**src/rtl/alu_mc_pkg.sv**
```systemverilog
`default_nettype none
// ============================================================================
// Module   : alu_mc_pkg
// Purpose  : Shared opcode and state definitions for the multi-cycle ALU.
// Contents : C_OP_* opcode constants, alu_cmd_e opcode enum,
//            alu_state_e controller state enum.
// Revision : 1.0 - initial release
// ============================================================================
package alu_mc_pkg;

   localparam logic [2:0] C_OP_ADD     = 3'b000;
   localparam logic [2:0] C_OP_SHL     = 3'b001;
   localparam logic [2:0] C_OP_SHR     = 3'b010;
   localparam logic [2:0] C_OP_NAND    = 3'b011;
   localparam logic [2:0] C_OP_SUB     = 3'b100;
   localparam logic [2:0] C_OP_SHLN    = 3'b101;
   localparam logic [2:0] C_OP_MUL     = 3'b110;
   localparam logic [2:0] C_OP_ADD_ALT = 3'b111;

   typedef enum logic [2:0] {
      CMD_ADD     = C_OP_ADD,
      CMD_SHL     = C_OP_SHL,
      CMD_SHR     = C_OP_SHR,
      CMD_NAND    = C_OP_NAND,
      CMD_SUB     = C_OP_SUB,
      CMD_SHLN    = C_OP_SHLN,
      CMD_MUL     = C_OP_MUL,
      CMD_ADD_ALT = C_OP_ADD_ALT
   } alu_cmd_e;

   typedef enum logic [1:0] {
      ST_IDLE = 2'd0,
      ST_RUN  = 2'd1,
      ST_DONE = 2'd2
   } alu_state_e;

endpackage
`default_nettype wire

```
**src/rtl/alu_mc_comb.sv**
```systemverilog
`default_nettype none
// ============================================================================
// Module   : alu_mc_comb
// Purpose  : Combinational datapath for the single-cycle ALU operations
//            (ADD/SHL/SHR/NAND/SUB) plus the parity/zero flag logic.
// Ports    : i_cmd, i_a, i_b, i_sc  - opcode, operands, shift/carry in
//            o_rslt, o_sc           - single-cycle result and carry out
//            i_flag_lo/hi, i_flag_mul - value about to be registered
//            o_pari, o_zero         - flags for that value
// Revision : 1.0 - initial release
// ============================================================================
module alu_mc_comb
   import alu_mc_pkg::*;
#(
   parameter int WIDTH = 8
) (
   input  logic [2:0]       i_cmd,
   input  logic [WIDTH-1:0] i_a,
   input  logic [WIDTH-1:0] i_b,
   input  logic             i_sc,
   output logic [WIDTH-1:0] o_rslt,
   output logic             o_sc,
   input  logic [WIDTH-1:0] i_flag_lo,
   input  logic [WIDTH-1:0] i_flag_hi,
   input  logic             i_flag_mul,
   output logic             o_pari,
   output logic             o_zero
);

   logic [WIDTH:0] w_ext;
   logic [WIDTH:0] w_cin;

   assign w_cin = {{WIDTH{1'b0}}, i_sc};

   always_comb begin
      w_ext  = '0;
      o_rslt = i_a;
      o_sc   = 1'b0;
      case (alu_cmd_e'(i_cmd))
         CMD_ADD, CMD_ADD_ALT: begin
            w_ext          = {1'b0, i_a} + {1'b0, i_b} + w_cin;
            {o_sc, o_rslt} = w_ext;
         end
         CMD_SHL:  {o_sc, o_rslt} = {i_a, i_sc};
         CMD_SHR:  {o_rslt, o_sc} = {i_sc, i_a};
         CMD_NAND: o_rslt = ~(i_a & i_b);
         CMD_SUB: begin
            w_ext          = {1'b0, i_a} - {1'b0, i_b} + w_cin;
            {o_sc, o_rslt} = w_ext;
         end
         // SHLN with a zero count passes in_a through with no carry out;
         // MUL never loads from here.
         default: begin
            o_rslt = i_a;
            o_sc   = 1'b0;
         end
      endcase
   end

   assign o_pari = ^i_flag_lo;
   assign o_zero = i_flag_mul ? ~|{i_flag_hi, i_flag_lo} : ~|i_flag_lo;

endmodule
`default_nettype wire

```
**src/rtl/alu_mc.sv**
```systemverilog
`default_nettype none
// ============================================================================
// Module   : alu_mc
// Purpose  : Multi-cycle ALU with registered result/flags and valid/ready
//            handshakes. Single-cycle ops come from alu_mc_comb; SHLN and
//            MUL iterate one step per clock in the RUN state.
// Ports    : clk, rst_n (async, active-low)
//            in_valid/in_ready, alu_cmd, in_a, in_b, sc_i  - request side
//            out_valid/out_ready, rslt, rslt_hi, sc_o, pari, zero - result
// Revision : 1.0 - initial release
// ============================================================================
module alu_mc
   import alu_mc_pkg::*;
#(
   parameter int WIDTH = 8,
   localparam int CW   = $clog2(WIDTH)
) (
   input  logic             clk,
   input  logic             rst_n,
   input  logic             in_valid,
   output logic             in_ready,
   input  logic [2:0]       alu_cmd,
   input  logic [WIDTH-1:0] in_a,
   input  logic [WIDTH-1:0] in_b,
   input  logic             sc_i,
   output logic             out_valid,
   input  logic             out_ready,
   output logic [WIDTH-1:0] rslt,
   output logic [WIDTH-1:0] rslt_hi,
   output logic             sc_o,
   output logic             pari,
   output logic             zero
);

   // Counter needs one extra bit to hold WIDTH itself for MUL.
   localparam logic [CW:0] C_CNT_FULL = (CW+1)'(WIDTH);
   localparam logic [CW:0] C_CNT_ONE  = (CW+1)'(1);

   alu_state_e         r_state, w_state_nxt;
   logic [CW:0]        r_cnt;
   logic               r_is_mul;
   logic [WIDTH-1:0]   r_sh;
   logic [2*WIDTH-1:0] r_acc;
   logic [WIDTH-1:0]   r_mcand;
   logic [WIDTH-1:0]   r_mplr;
   logic [WIDTH-1:0]   r_rslt, r_rslt_hi;
   logic               r_sc_o, r_pari, r_zero;

   logic [CW:0]        w_k;
   logic               w_is_mul_cmd;
   logic [WIDTH-1:0]   w_c_rslt;
   logic               w_c_sc;
   logic [WIDTH:0]     w_mul_sum;
   logic [2*WIDTH:0]   w_mul_cat;
   logic [2*WIDTH-1:0] w_acc_step;
   logic [WIDTH-1:0]   w_sh_step;
   logic               w_start, w_load, w_ld_mul, w_ld_sc;
   logic [WIDTH-1:0]   w_ld_rslt, w_ld_hi;
   logic               w_pari, w_zero;

   assign w_k          = {1'b0, in_b[CW-1:0]};
   assign w_is_mul_cmd = (alu_cmd_e'(alu_cmd) == CMD_MUL);

   // Shift-add step: add multiplicand into the upper half when the current
   // multiplier bit is set, then shift the whole accumulator right by one.
   assign w_mul_sum  = {1'b0, r_acc[2*WIDTH-1:WIDTH]}
                     + (r_mplr[0] ? {1'b0, r_mcand} : '0);
   assign w_mul_cat  = {w_mul_sum, r_acc[WIDTH-1:0]};
   assign w_acc_step = w_mul_cat[2*WIDTH:1];
   assign w_sh_step  = r_sh << 1;

   alu_mc_comb #(.WIDTH(WIDTH)) u_comb (
      .i_cmd      (alu_cmd),
      .i_a        (in_a),
      .i_b        (in_b),
      .i_sc       (sc_i),
      .o_rslt     (w_c_rslt),
      .o_sc       (w_c_sc),
      .i_flag_lo  (w_ld_rslt),
      .i_flag_hi  (w_ld_hi),
      .i_flag_mul (w_ld_mul),
      .o_pari     (w_pari),
      .o_zero     (w_zero)
   );

   always_ff @(posedge clk or negedge rst_n) begin
      if (!rst_n) r_state <= ST_IDLE;
      else        r_state <= w_state_nxt;
   end

   always_comb begin
      w_state_nxt = r_state;
      w_start     = 1'b0;
      w_load      = 1'b0;
      w_ld_rslt   = w_c_rslt;
      w_ld_hi     = '0;
      w_ld_sc     = w_c_sc;
      w_ld_mul    = 1'b0;
      case (r_state)
         ST_IDLE: begin
            if (in_valid) begin
               if (w_is_mul_cmd ||
                   (alu_cmd_e'(alu_cmd) == CMD_SHLN && w_k != '0)) begin
                  w_start     = 1'b1;
                  w_state_nxt = ST_RUN;
               end else begin
                  w_load      = 1'b1;
                  w_state_nxt = ST_DONE;
               end
            end
         end
         ST_RUN: begin
            if (r_cnt == C_CNT_ONE) begin
               w_load      = 1'b1;
               w_state_nxt = ST_DONE;
               if (r_is_mul) begin
                  w_ld_rslt = w_acc_step[WIDTH-1:0];
                  w_ld_hi   = w_acc_step[2*WIDTH-1:WIDTH];
                  w_ld_sc   = |w_acc_step[2*WIDTH-1:WIDTH];
                  w_ld_mul  = 1'b1;
               end else begin
                  w_ld_rslt = w_sh_step;
                  w_ld_sc   = r_sh[WIDTH-1];
               end
            end
         end
         ST_DONE: begin
            if (out_ready) w_state_nxt = ST_IDLE;
         end
         default: w_state_nxt = ST_IDLE;
      endcase
   end

   always_ff @(posedge clk or negedge rst_n) begin
      if (!rst_n) begin
         r_cnt     <= '0;
         r_is_mul  <= 1'b0;
         r_sh      <= '0;
         r_acc     <= '0;
         r_mcand   <= '0;
         r_mplr    <= '0;
         r_rslt    <= '0;
         r_rslt_hi <= '0;
         r_sc_o    <= 1'b0;
         r_pari    <= 1'b0;
         r_zero    <= 1'b1;
      end else begin
         if (w_start) begin
            r_is_mul <= w_is_mul_cmd;
            r_cnt    <= w_is_mul_cmd ? C_CNT_FULL : w_k;
            r_sh     <= in_a;
            r_acc    <= '0;
            r_mcand  <= in_a;
            r_mplr   <= in_b;
         end else if (r_state == ST_RUN) begin
            r_cnt  <= r_cnt - C_CNT_ONE;
            r_sh   <= w_sh_step;
            r_acc  <= w_acc_step;
            r_mplr <= r_mplr >> 1;
         end
         if (w_load) begin
            r_rslt    <= w_ld_rslt;
            r_rslt_hi <= w_ld_hi;
            r_sc_o    <= w_ld_sc;
            r_pari    <= w_pari;
            r_zero    <= w_zero;
         end
      end
   end

   assign in_ready  = (r_state == ST_IDLE);
   assign out_valid = (r_state == ST_DONE);
   assign rslt      = r_rslt;
   assign rslt_hi   = r_rslt_hi;
   assign sc_o      = r_sc_o;
   assign pari      = r_pari;
   assign zero      = r_zero;

endmodule
`default_nettype wire

```
**config.mk**
```make
export PLATFORM = ihp-sg13g2
export DESIGN_NAME = alu_mc
export DESIGN_NICKNAME = d
export VERILOG_FILES = /design/src/rtl/alu_mc_pkg.sv /design/src/rtl/alu_mc_comb.sv /design/src/rtl/alu_mc.sv
export SDC_FILE = /design/constraint.sdc
export NUM_CORES = 1
export LEC_CHECK = 0
export BUFFER_PORTS_ARGS = -buffer_cell sg13g2_buf_2
export CAP_MARGIN = 40
export CORE_MARGIN = 17
export CORE_UTILIZATION = 45
export DETAILED_ROUTE_END_ITERATION = 10
export SKIP_CTS_REPAIR_TIMING = 1
export SYNTH_ARGS = -nofsm -noshare
export SYNTH_HDL_FRONTEND = slang
export SYNTH_SLANG_ARGS = --single-unit
```
**constraint.sdc**
```tcl
create_clock -name clk -period 2.6 [get_ports clk]
set_input_delay 0.26 -clock clk [delete_from_list [all_inputs] [get_ports clk]]
set_output_delay 0.26 -clock clk [all_outputs]
set_load 0.01 [all_outputs]
```
# Yosys cells after proc, flatten, opt, wreduce, memory -nomap -nowiden
# Index checks and enable logic that the tools add are counted.
# W data, S select, Z words.
[word_totals] n_memories=0 rom_bits=0 regBits=66 latchBits=0 input_bits=24 output_inout_bits=21 mem_bits_rw=0
[op_classes] reduce_logical=14 n_shift=0 eq_ne=13 n_bitwise=2 mul=0 muxes=37 div_mod_pow=0 addsub=6 n_lt_le_gt_ge=0
[op_table] operator="$mux W8" count=11
[op_table] operator="$pmux W8 S5" count=1
[op_table] operator="$mux W16" count=2
[op_table] operator="$add A8 B8 Y9" count=2
[op_table] operator="$add A9 B1 Y9" count=2
[op_table] operator="$reduce_or A16 Y1" count=1
[op_table] operator="$reduce_or A8 Y1" count=2
[op_table] operator="$mux W1" count=13
[op_table] operator="$eq A3 B3 Y1 const B" count=4
[op_table] operator="$mux W4" count=3
[op_table] operator="$sub A8 B8 Y9" count=1
[op_table] operator="$and A8 B8 Y8" count=1
[op_table] operator="$mux W2" count=4
[op_table] operator="$not A8 Y8" count=1
[op_table] operator="$reduce_xor A8 Y1" count=1
[op_table] operator="$eq A3 B2 Y1 const B" count=2
[op_table] operator="$pmux W2 S3" count=1
[op_table] operator="$eq A4 B1 Y1 const B" count=1
[op_table] operator="$ne A2 B2 Y1 const B" count=2
[op_table] operator="$pmux W1 S4" count=1
[op_table] operator="$reduce_bool A4 Y1" count=1
[op_table] operator="$sub A4 B1 Y4 const B" count=1
[op_table] operator="$eq A3 B1 Y1 const B" count=1
[op_table] operator="$logic_not A3 Y1" count=1
[op_table] operator="other kinds (11)" count=12

# Depth between registers and ports, before layout
# Gate-level depths: netlist (run 1).
[logic_depth] depth_word=8 mapped_depth=15 mapped_depth_nobuf=11

# Modules after synthesis
# From an unflattened synthesis (run 1), not the netlist that was laid out.
[hier_totals] hier_cells=658 area_unflattened_um2=9005.5
[modules_own_cells] mod="alu_mc" area_each_um2=6055.9 seq_area_each_um2=3184.3 n_inst=1 cells_each=364
[modules_own_cells] mod="alu_mc_comb" area_each_um2=2949.6 seq_area_each_um2=0.0 n_inst=1 cells_each=294

# Worst setup path before layout (run 1)
# No wires, ideal clock.
[synth_timing] path_kind="input-to-reg" from="input port sc_i" to="register r_pari, in the netlist pari" setup_slack_ns=0.680 arrival_time_ns=1.793 n_path_buf=3 cell_stages=14 cell_sequence="buf_4 -> nand3b_1 -> or3_1 -> buf_1 -> or3_1 -> nor3_2 -> or3_1 -> or4_1 -> nand4_1 -> a221oi_1 -> buf_2 -> nand3b_1 -> nor3_2 -> nor4_2"
[synth_between] elab_chain_cells=5
[synth_rtl] element="start: declaration" line="alu_mc.sv:25" text="input logic sc_i,"
[synth_rtl] element="$add A9 B1 Y9 (on tied branches)" line="alu_mc_comb.sv:48, alu_mc_comb.sv:41"
[synth_rtl] element="$pmux W8 S5 *" line="alu_mc_comb.sv:39" text="case (alu_cmd_e'(i_cmd))"
[synth_rtl] element="$mux W8" line="alu_mc.sv:113" text="if (r_cnt == C_CNT_ONE) begin"
[synth_rtl] element="$mux W8 *" line="alu_mc.sv:99" text="case (r_state)"
[synth_rtl] element="$reduce_xor A8 Y1 *" line="alu_mc_comb.sv:60" text="assign o_pari = ^i_flag_lo;"
[synth_rtl] element="end signal: assignment" line="alu_mc.sv:165" text="r_pari <= w_pari;"
[synth_rtl] element="end: declaration" line="alu_mc.sv:47" text="logic r_sc_o, r_pari, r_zero;"
# Every way passes the cells marked *; elsewhere a longest branch is shown, timed or not.
# A chain may end at the register's enable or synchronous reset.

# Worst setup path after layout (run 1)
[layout_timing] from="register r_state[1]" to="register r_pari, in the netlist pari"
[layout_between] elab_chain_cells=3
[layout_rtl] element="start: declaration" line="alu_mc.sv:39" text="alu_state_e r_state, w_state_nxt;"
[layout_rtl] element="start signal: assignment" line="alu_mc.sv:88" text="else r_state <= w_state_nxt;"
[layout_rtl] element="$eq A2 B1 Y1" line="alu_mc.sv:99"
[layout_rtl] element="$mux W8" line="alu_mc.sv:99"
[layout_rtl] element="$reduce_xor A8 Y1" line="alu_mc_comb.sv:60"
# Parallel ways exist; a longest one is shown, timed or not.

==> results of run 1 <==
registers in the layout, indices dropped and copies added (netlist names):
register,count
r_acc,15
sc_o,1
r_state,2
pari,1
r_is_mul,1
rslt,8
zero,1
r_mplr,8
r_cnt,4
r_sh,8
r_mcand,8
rslt_hi,8
cell usage after synthesis (8+ instances only):
| cell | count | area (um^2) |
|---|---|---|
| a21o_1 | 13 | 165 |
| nor2b_1 | 22 | 200 |
| and2_1 | 15 | 136 |
| o21ai_1 | 80 | 726 |
| and3_1 | 8 | 102 |
| a221oi_1 | 11 | 160 |
| inv_1 | 19 | 103 |
| nor3_1 | 18 | 163 |
| a22oi_1 | 36 | 391 |
| nand2_1 | 108 | 784 |
| a21oi_1 | 37 | 336 |
| dfrbpq_1 | 65 | 3180 |
| nand3_1 | 34 | 308 |
| buf_2 | 9 | 81.6 |
| nand3b_1 | 9 | 114 |
| mux2_1 | 12 | 218 |
| nand2b_1 | 19 | 172 |
| buf_1 | 44 | 319 |
| xnor2_1 | 28 | 406 |
| nand4_1 | 9 | 98.0 |
| nor2_1 | 31 | 225 |
cell families after synthesis:
family	after synthesis	synth area share (%)
and+or+nand+nor	299	29.5
muxes	12	2.43
xor gates and xnor gates	35	5.67
AOI/OAI and AO/OA	179	20.2
DFF	65	35.6
buffers and inverters	76	6.63
power by group through the flow:
stage	logic [mW]	clock network [mW]	registers, mW
6_report	1.18	1.33	2.05
5_1_grt	1.32	1.39	2.09
4_1_cts	1.18	1.34	2.05
3_5_place_dp	1.17	0	2.06
3_3_place_gp	1.15	0	2.06
2_1_floorplan	0.848	0	2.01
cell usage in the layout (no fill, tap or decap), types with 9 or more instances in the layout:
master,n
o21ai_1,80
a22oi_1,36
a21oi_1,37
a21o_1,13
and2_1,15
a221oi_1,11
buf_2,45
nand3b_1,9
mux2_1,12
inv_1,34
nand3_1,34
buf_16,16
nor2_1,31
nand4_1,9
buf_1,63
nand2_1,108
nand2b_1,19
nor3_1,18
dfrbpq_1,65
nor2b_1,22
xnor2_1,28
per-layer routing:
| metal | vias to the layer above | track usage [%] |
|---|---|---|
| Metal3 | 208 | 14.6 |
| Metal2 | 2334 | 21.2 |
| Metal4 | 6 | 0.132 |
| Metal1 | 2529 | - |
| Metal5 | - | 0 |
stage by stage:
stage	instances	area (um^2)	power [mW]	setup WS, ps
3_5_place_dp	717	9330	3.23	236
5_1_grt	749	10200	4.79	207
6_report	749	10200	4.56	431
3_3_place_gp	717	9330	3.20	338
4_1_cts	749	10200	4.58	400
2_1_floorplan	666	8950	2.86	680
critical path, stage by stage (launching register included):
cell	delay, ps
dfrbpq_1	230
nand2b_1	150
nor4_1	70
buf_1	150
buf_1	190
a21oi_1	100
o21ai_1	60
a21oi_1	150
nand2_1	90
a221oi_1	290
nand2b_1	160
a21oi_1	150
nor4_1	90
nor4_2	160
how the worst min path moves through the flow:
stage / slack [ps] / startpoint / cells past startpoint / to
6_report: 170 / in_a[6] / 3 / r_mcand[6]
5_1_grt: 160 / in_a[6] / 3 / r_mcand[6]
4_1_cts: 150 / in_a[6] / 3 / r_mcand[6]
3_5_place_dp: 270 / r_sh[7] / 2 / r_sh[7]
3_3_place_gp: 270 / r_sh[7] / 2 / r_sh[7]
2_1_floorplan: 260 / r_sh[7] / 2 / r_sh[7]
cell type report:
cell class	instances	area (um^2)	area share, %
multi-input combinational	525	5180	50.9
sequential	65	3180	31.3
timing repair buffer	108	865	8.52
clock buffer	17	749	7.38
inverter	19	103	1.02
clock inverter	15	81.6	0.804
==> flow_summary.yaml, run 1 <==
yosys:
  synth_fp_nets: 690
  synth_ff_type: "dfrbpq_1"
  ys_types: 33
  synth-seq-area-share_pct: 35.6
  synth_warnings: 1
  synth_area_mm2: 0.00895
  synth_seq_cells: 65
  syn_inst: 666
  syn_area_per_cell_um2: 13.4
routing:
  drc: 0
  wl_metal3_um: 9370
  highest_layer: "Metal5"
  wl_per_cell_um: 26.2
  vias: 5077
  drt_iter0_markers: 370
  dr.pass1.iters: 4
  wl_metal2_um: 9190
  ant_nets: 0
  metal4WireLength_um: 1060
  viasPerCell: 6.78
  routed_wl_um: 19600
power:
  p_int_mw: 3.29
  power_frac_clock_pct: 29.1
  vdd_drop_max_v: 0.0198
  p_leak_nw: 614
  switchingPower_mw: 1.27
  seq_power_share_pct: 45.0
  combPwrFrac_pct: 25.9
  swShare_pct: 27.8
  power.density_mw_per_mm2: 449
critical_path:
  regToRegSetupSlack_ps: 430
  arrival_ps: 2330
  rr_worst_depth: 13
  crit_required_ps: 2760
  crit_path_end_kind: "flop"
  worstSetupPathType: "flop to flop"
  r2r-end: "pari"
  critPathMaxFanout: 8
  rr_startpoint: "r_state[1]"
  crit_path_start_kind: "flop"
  crit_start: "r_state[1]"
  crit_end: "pari"
cells_and_area:
  fillCellCount: 1123
  area_delta_synth_final_pct: 13.5
  num_antenna_cells: 0
  final_nets: 760
  drive_gt1_share_pct: 9.48
  final_util_pct: 53.1
job:
  max_cap_violations: 0
clock_network:
  cts_tree: "done"
  cts-root-buf: "buf_8"
  clock_path_buffers: 2
  insertion_delay_ps: 300
  htree_levels: 4
  numCtsBuffers: 17
  clock-sinks: 65
  clkTransAtPathRegs_ps: 30
floorplanning:
  initial_core_util_pct: 46.8
  io_pins: 45
  core_mm2: 0.0191
  die_y_um: 175
  taps: 0
  die_width_um: 175
  rows: 36
  die_area_mm2: 0.0306
timing:
  setup_violations: 0
  final.setup.tns_ps: 0
  finalHoldViolations: 0
  hold_slack_ps: 174
  post-route-period-util_pct: 83.4
  fmax_mhz: 461
  relSlewSlack_pct: 85.2
  fin_crit_ps: 2170
  worst_pin_slew_ps: 370
  drv_slew: 0
  rsz0062_at_grt: "false"
  fin_skew_ps: 19.7
  drv_fanout: 1
placed_design:
  hpwl_um: 15300
  place_congestion: 0.504
  port_buffers: 44
global_routing:
  grt_usage_pct: 8.78
  grt_pass1_wl_um: 31700
  gr-total-overflow: 0
  antenna_found_initial: 0
  grt_max_degree: 17
  grt_pass1_vias: 5046
run_status:
  violations: "max-fanout violations"
  status: "finished, violations left"
worst_hold_path:
  min_path_type: "primary input to flop"
Power figures use the tool's default switching activity.
==> inputs of run 2 (changes only) <==
--- a/config.mk
+++ b/config.mk
@@ -5,6 +5,7 @@
 export SDC_FILE = /design/constraint.sdc
 export NUM_CORES = 1
 export LEC_CHECK = 0
+export ABC_AREA = 1
 export BUFFER_PORTS_ARGS = -buffer_cell sg13g2_buf_2
 export CAP_MARGIN = 40
 export CORE_MARGIN = 17
==> constraint.sdc (replaced) <==
create_clock -name clk -period 2 [get_ports clk]
set_input_delay 0.2 -clock clk [delete_from_list [all_inputs] [get_ports clk]]
set_output_delay 0.2 -clock clk [all_outputs]
set_load 0.01 [all_outputs]
==> run 2 against run 1 <==
  * The flow still finishes with violations (max-fanout violations)
  * Synthesized cell count decreased by 15%
  * Die area decreased by 11%
  * Register-to-register slack got worse by 270 ps
  * Flip-flop and latch count did not move
  * Total power is 9.8% higher
  * Clock skew shrank 2.3 ps
  * Sequential share of layout area is 5.5 points higher
  * Cell area is 15% lower
  * Sequential power up 28%
  * Largest cell class unchanged
==> flow_summary.yaml, run 2 <==
clock_network:
  htree_levels: 4
  clock-sinks: 65
  numCtsBuffers: 17
  insertion_delay_ps: 340
  cts_tree: "done"
  clkTransAtPathRegs_ps: 30
  clock_path_buffers: 2
  cts-root-buf: "buf_4"
timing:
  drv_slew: 0
  setup_violations: 0
  post-route-period-util_pct: 91.8
  fmax_mhz: 545
  layout_setup_ws_ps: 164
  drv_fanout: 1
  relSlewSlack_pct: 88.0
  finalHoldViolations: 0
  fin_skew_ps: 17.5
  worst_pin_slew_ps: 300
  fin_crit_ps: 1840
cells_and_area:
  layout_commonest_cell: "nand2_1"
  area_delta_synth_final_pct: 12.5
  largest_register_ffs: 15
  mostFrequentLayoutCells: "nand2_1, inv_1, o21ai_1"
  drive_gt1_share_pct: 17.7
  num_antenna_cells: 0
  fillCellCount: 1002
  stdcell_count: 668
  final_cell_area_mm2: 0.00866
  largest-register: "r_acc"
  final_nets: 679
yosys:
  yosys.area_share.simple_pct: 26.4
  synth_area_leaders: "dfrbpq_1, nand2_1, o21ai_1"
  syn_inst: 569
  synth_comb_area_leader: "simple AND/OR/NAND/NOR gates"
  synth_compound_area_share_pct: 16.0
  synth_top_cell_by_area: "dfrbpq_1"
  synth_warnings: 1
  synth_top_area_share_pct: 41.4
  synth_fp_nets: 593
  synthMuxAreaShare_pct: 0.236
  synth_commonest_cells: "nand2_1, inv_1, dfrbpq_1, o21ai_1, nand3_1"
  synth_area_mm2: 0.00770
  synth_ff_type: "dfrbpq_1"
  yosys.cell_count.top_type: "nand2_1"
  synth_seq_cells: 65
  synthXorXnorAreaFrac_pct: 5.47
  ys_types: 33
  synth-seq-area-share_pct: 41.4
  syn_area_per_cell_um2: 13.5
worst_hold_path:
  min_path_type: "primary input to flop"
power:
  power_frac_clock_pct: 20.3
  swShare_pct: 28.2
  switchingPower_mw: 1.41
  vdd_drop_max_v: 0.0261
  seq_power_share_pct: 52.5
  p_leak_nw: 542
  p_int_mw: 3.60
  power.total_mw: 5.01
  combPwrFrac_pct: 27.2
  power.density_mw_per_mm2: 579
routing:
  drt_iter0_markers: 272
  vias: 4015
  ant_nets: 0
  routed_wl_um: 16100
  drc: 0
  dr.pass1.iters: 4
  viasPerCell: 6.01
  wl_per_cell_um: 24.1
critical_path:
  slowest_stage: "dfrbpq_1"
  crit_path_frequent_cell: "nand2_1"
  crit_buf_inv: 2
  cp_cell_sequence: "buf_4, a21oi_2, o21ai_1, nand2_1, nand2_2, nand2_1, nand2_2, nand2_1, nand2_1, inv_1, o21ai_1, xnor2_1, nor2_1, nand3_1, o21ai_1, nand2_2, a21oi_1, a22oi_1"
  critPathMaxStageDelay_ps: 190
  worstSetupPathType: "flop to flop"
  crit_required_ps: 2220
  critPathMaxFanout: 8
  crit_path_start_kind: "flop"
  arrival_ps: 2050
  path_delay_family: "simple AND/OR/NAND/NOR gates"
  crit_path_end_kind: "flop"
floorplanning:
  die_width_um: 165
  core_mm2: 0.0167
  taps: 0
  die_y_um: 165
  initial_core_util_pct: 46.0
  rows: 34
  io_pins: 45
  die_area_mm2: 0.0272
global_routing:
  gr-total-overflow: 0
  grt_pass1_wl_um: 25500
  grt_usage_pct: 8.36
  grt_max_degree: 17
  antenna_found_initial: 0
  grt_pass1_vias: 3976
run_status:
  violations: "max-fanout violations"
  status: "finished, violations left"
placed_design:
  place_inst: 632
  hpwl_um: 12700
  place_ws_ps: 23.4
  port_buffers: 44
  dpl_cell_area_mm2: 0.00810
  place_congestion: 0.513
job:
  max_cap_violations: 0
[run 2: area by class of cell]
type                            instances  area, um^2  share of cell area [%]
Clock buffer                           17         392                    4.53
Clock inverter                         15        81.6                   0.943
Inverter                               81         454                    5.24
Multi-Input combinational cell        393        3750                    43.3
Sequential cell                        65        3190                    36.8
Timing Repair Buffer                   97         795                    9.18
[run 2: path summary, 6_finish.rpt]
path	depth (start not counted)	from	endpoint	slack, ps
setup / recovery	18	r_mplr[0]	sc_o	160
hold / removal	3	out_ready	r_state[1]	40
setup reg to reg	18	r_mplr[0]	sc_o	160
hold reg to reg	2	r_acc[5]	r_acc[5]	290
max in group asynchronous	4	rst_n	r_cnt[0]	1320
min in group asynchronous	1	rst_n	r_sh[7]	80
[run 2: tightest hold or removal path, stage by stage]
cell and delay [ps]:
buf_2 50, nand2b_1 60, nand2_1 40
[run 2: power by group through the flow]
stage | Sequential [mW] | Combinational [mW] | Clock [mW]
floorplan | 2.60 | 0.935 | 0
global placement | 2.63 | 1.30 | 0
detailed placement | 2.64 | 1.34 | 0
CTS | 2.62 | 1.34 | 1.04
global route | 2.67 | 1.54 | 1.10
finish | 2.63 | 1.36 | 1.02
[run 2: layer usage]
layer | up-vias | global-route usage [%] | wire length (um)
Metal5 | - | 0 | 0
Metal4 | 0 | 0.118 | 621
Metal3 | 114 | 13.1 | 7320
Metal2 | 1819 | 21.1 | 8160
Metal1 | 2082 | - | -
[run 2: through the flow]
stage	hold slack, ps	TNS [ps]	util, %
detailed placement	286	0	48.5
floorplan	268	0	-
finish	43.4	0	51.8
global placement	280	0	48.5
CTS	39.4	0	51.3
global route	24.1	-21.8	51.8
[run 2: cell families (layout without fill, tap and decap cells)]
logic type      after synthesis  count (layout)
compound gates              126             126
buf+inv                     111             210
flops                        65              65
simple gates                237             237
xor+xnor                     29              29
mux                           1               1
==> inputs of run 3 (changes only) <==
--- a/config.mk
+++ b/config.mk
@@ -9,8 +9,9 @@
 export BUFFER_PORTS_ARGS = -buffer_cell sg13g2_buf_2
 export CAP_MARGIN = 40
 export CORE_MARGIN = 17
-export CORE_UTILIZATION = 45
+export CORE_UTILIZATION = 60
 export DETAILED_ROUTE_END_ITERATION = 10
+export PLACE_DENSITY = 0.82
 export SKIP_CTS_REPAIR_TIMING = 1
 export SYNTH_ARGS = -nofsm -noshare
 export SYNTH_HDL_FRONTEND = slang
==> run 3 against run 2 <==
  * The run still ends with max-fanout violations unresolved
  * Clock skew is 15 ps lower
  * Cell area is 0.63% higher
  * Critical path depth is 1 higher
  * Global-route usage is 1.5 points higher
  * Sequential power hardly changed
  * Clock-buffer cell count stayed put
  * Register-to-register slack worse by 30 ps
  * Hold slack better by 16 ps
  * Total power is 0.24% higher
  * Highest routed layer is now Metal5
==> flow_summary.yaml, run 3 (same netlist as run 2, synthesis figures left out) <==
critical_path:
  rr_worst_depth: 19
  worstSetupPathType: "flop to flop"
  crit_required_ps: 2200
  regToRegSetupSlack_ps: 130
  crit_path_end_kind: "flop"
  arrival_ps: 2070
  crit_path_start_kind: "flop"
  critPathMaxFanout: 3
timing:
  fin_crit_ps: 1870
  setup_violations: 0
  drv_slew: 0
  rsz0062_at_grt: "true"
  fmax_mhz: 536
  relSlewSlack_pct: 90.0
  final.setup.tns_ps: 0
  drv_fanout: 1
  finalHoldViolations: 0
  post-route-period-util_pct: 93.3
  worst_pin_slew_ps: 250
  fin_skew_ps: 2.24
clock_network:
  cts_tree: "done"
  clkTransAtPathRegs_ps: 30
  cts-root-buf: "buf_4"
  clock-sinks: 65
  htree_levels: 4
  numCtsBuffers: 17
  clock_path_buffers: 2
  insertion_delay_ps: 330
global_routing:
  grt_pass1_wl_um: 24500
  use_metal3_pct: 14.8
  grt-busiest-layer: "Metal2"
  grt_use_metal2_pct: 25.6
  grt_max_degree: 17
  grt_usage_pct: 9.84
  use_metal4_pct: 0.212
  antenna_found_initial: 0
  grt_pass1_vias: 3963
  gr-total-overflow: 0
placed_design:
  hpwl_um: 12000
  place_congestion: 0.496
  port_buffers: 44
floorplanning:
  die_y_um: 147
  taps: 0
  die_area_mm2: 0.0217
  initial_core_util_pct: 62.2
  core_mm2: 0.0124
  die_width_um: 147
  rows: 29
  io_pins: 45
power:
  swShare_pct: 28.1
  seq_power_share_pct: 52.4
  combPwrFrac_pct: 27.6
  power.density_mw_per_mm2: 577
  power.total_mw: 5.03
  power_frac_clock_pct: 20.1
  vdd_drop_max_v: 0.00978
  p_leak_nw: 275
  switchingPower_mw: 1.41
  p_int_mw: 3.61
worst_hold_path:
  min_path_type: "primary input to flop"
  whs_path_depth: 3
cells_and_area:
  num_antenna_cells: 0
  largest_register_ffs: 15
  drive_gt1_share_pct: 18.4
  final_nets: 684
  area_delta_synth_final_pct: 13.2
  largest-register: "r_acc"
  mostFrequentLayoutCells: "nand2_1, inv_1, o21ai_1"
  fillCellCount: 630
  final_util_pct: 70.5
  layout_commonest_cell: "nand2_1"
routing:
  vias: 4118
  wl_per_cell_um: 22.7
  routed_wl_um: 15300
  wl_metal2_um: 7710
  dr.pass1.iters: 4
  ant_nets: 0
  drt_iter0_markers: 357
  metal4WireLength_um: 988
  wl_metal3_um: 6560
  viasPerCell: 6.12
  drc: 0
job:
  max_cap_violations: 0
run_status:
  violations: "max-fanout violations"
  status: "finished, violations left"
[run 3: cell types whose count changed in the layout (fill, tap and decap cells not counted)]
| cell | previous run | this run |
|---|---|---|
| buf_1 | 50 | 53 |
| inv_2 | 1 | 4 |
| nand2_1 | 96 | 93 |
| nand2_2 | 33 | 36 |
| buf_2 | 46 | 48 |
| inv_1 | 93 | 91 |
| a21oi_1 | 28 | 29 |
| a21oi_2 | 3 | 2 |
| buf_4 | 2 | 1 |
| buf_8 | 16 | 17 |
| inv_4 | 2 | 1 |
[run 3: metal layers]
| layer | vias to the layer above | share of wire (%) |
|---|---|---|
| Metal5 | - | 0.31 |
| Metal4 | 7 | 6.5 |
| Metal3 | 178 | 43 |
| Metal2 | 1837 | 50 |
| Metal1 | 2096 | - |
[run 3: worst paths after layout]
kind,end,from
setup / recovery,zero,r_mplr[0]
hold / removal,r_state[1],out_ready
setup reg to reg,zero,r_mplr[0]
hold reg to reg,pari,pari
max in group asynchronous,r_mcand[3],rst_n
min in group asynchronous,r_sh[6],rst_n
[run 3: power groups by stage]
stage                     Sequential, mW  Combinational [mW]  Clock (mW)
final                               2.63                1.39        1.01
after global routing                2.67                1.56        1.09
after CTS                           2.62                1.34        1.02
after detailed placement            2.64                1.33           0
after global placement              2.62                1.28           0
after floorplan                     2.60               0.935           0
[run 3: area by class of cell]
class                           instances  area [um^2]  share of cell area, %
Clock buffer                           17          392                   4.50
Clock inverter                         15         81.6                  0.937
Inverter                               81          454                   5.21
Multi-Input combinational cell        393         3750                   43.1
Sequential cell                        65         3190                   36.6
Timing Repair Buffer                  102          844                   9.68
[run 3: metrics by stage]
stage / cell area, um^2 / hold WS, ps / cells / setup WS (ps)
finish: 8710 / 59.6 / 673 / 134
global route: 8710 / 40.9 / 673 / -61.2
CTS: 8580 / 44.7 / 664 / 78.8
detailed placement: 8100 / 287 / 632 / 77.1
global placement: 8100 / 280 / 632 / 130
floorplan: 7700 / 268 / 569 / 305
[run 3: worst max-delay path, cell delays in order (launching register included)]
cell	delay, ps
dfrbpq_2	210
nand2_2	60
nor2b_2	80
inv_1	40
o21ai_1	130
nand2_1	90
nand2_2	50
nand2_2	50
nand2_2	40
nand2_2	50
nand2_2	40
inv_2	30
o21ai_1	130
xnor2_1	130
nor2_1	80
nand3_1	90
o21ai_1	150
nand2_2	80
nor3_2	120
a22oi_1	80
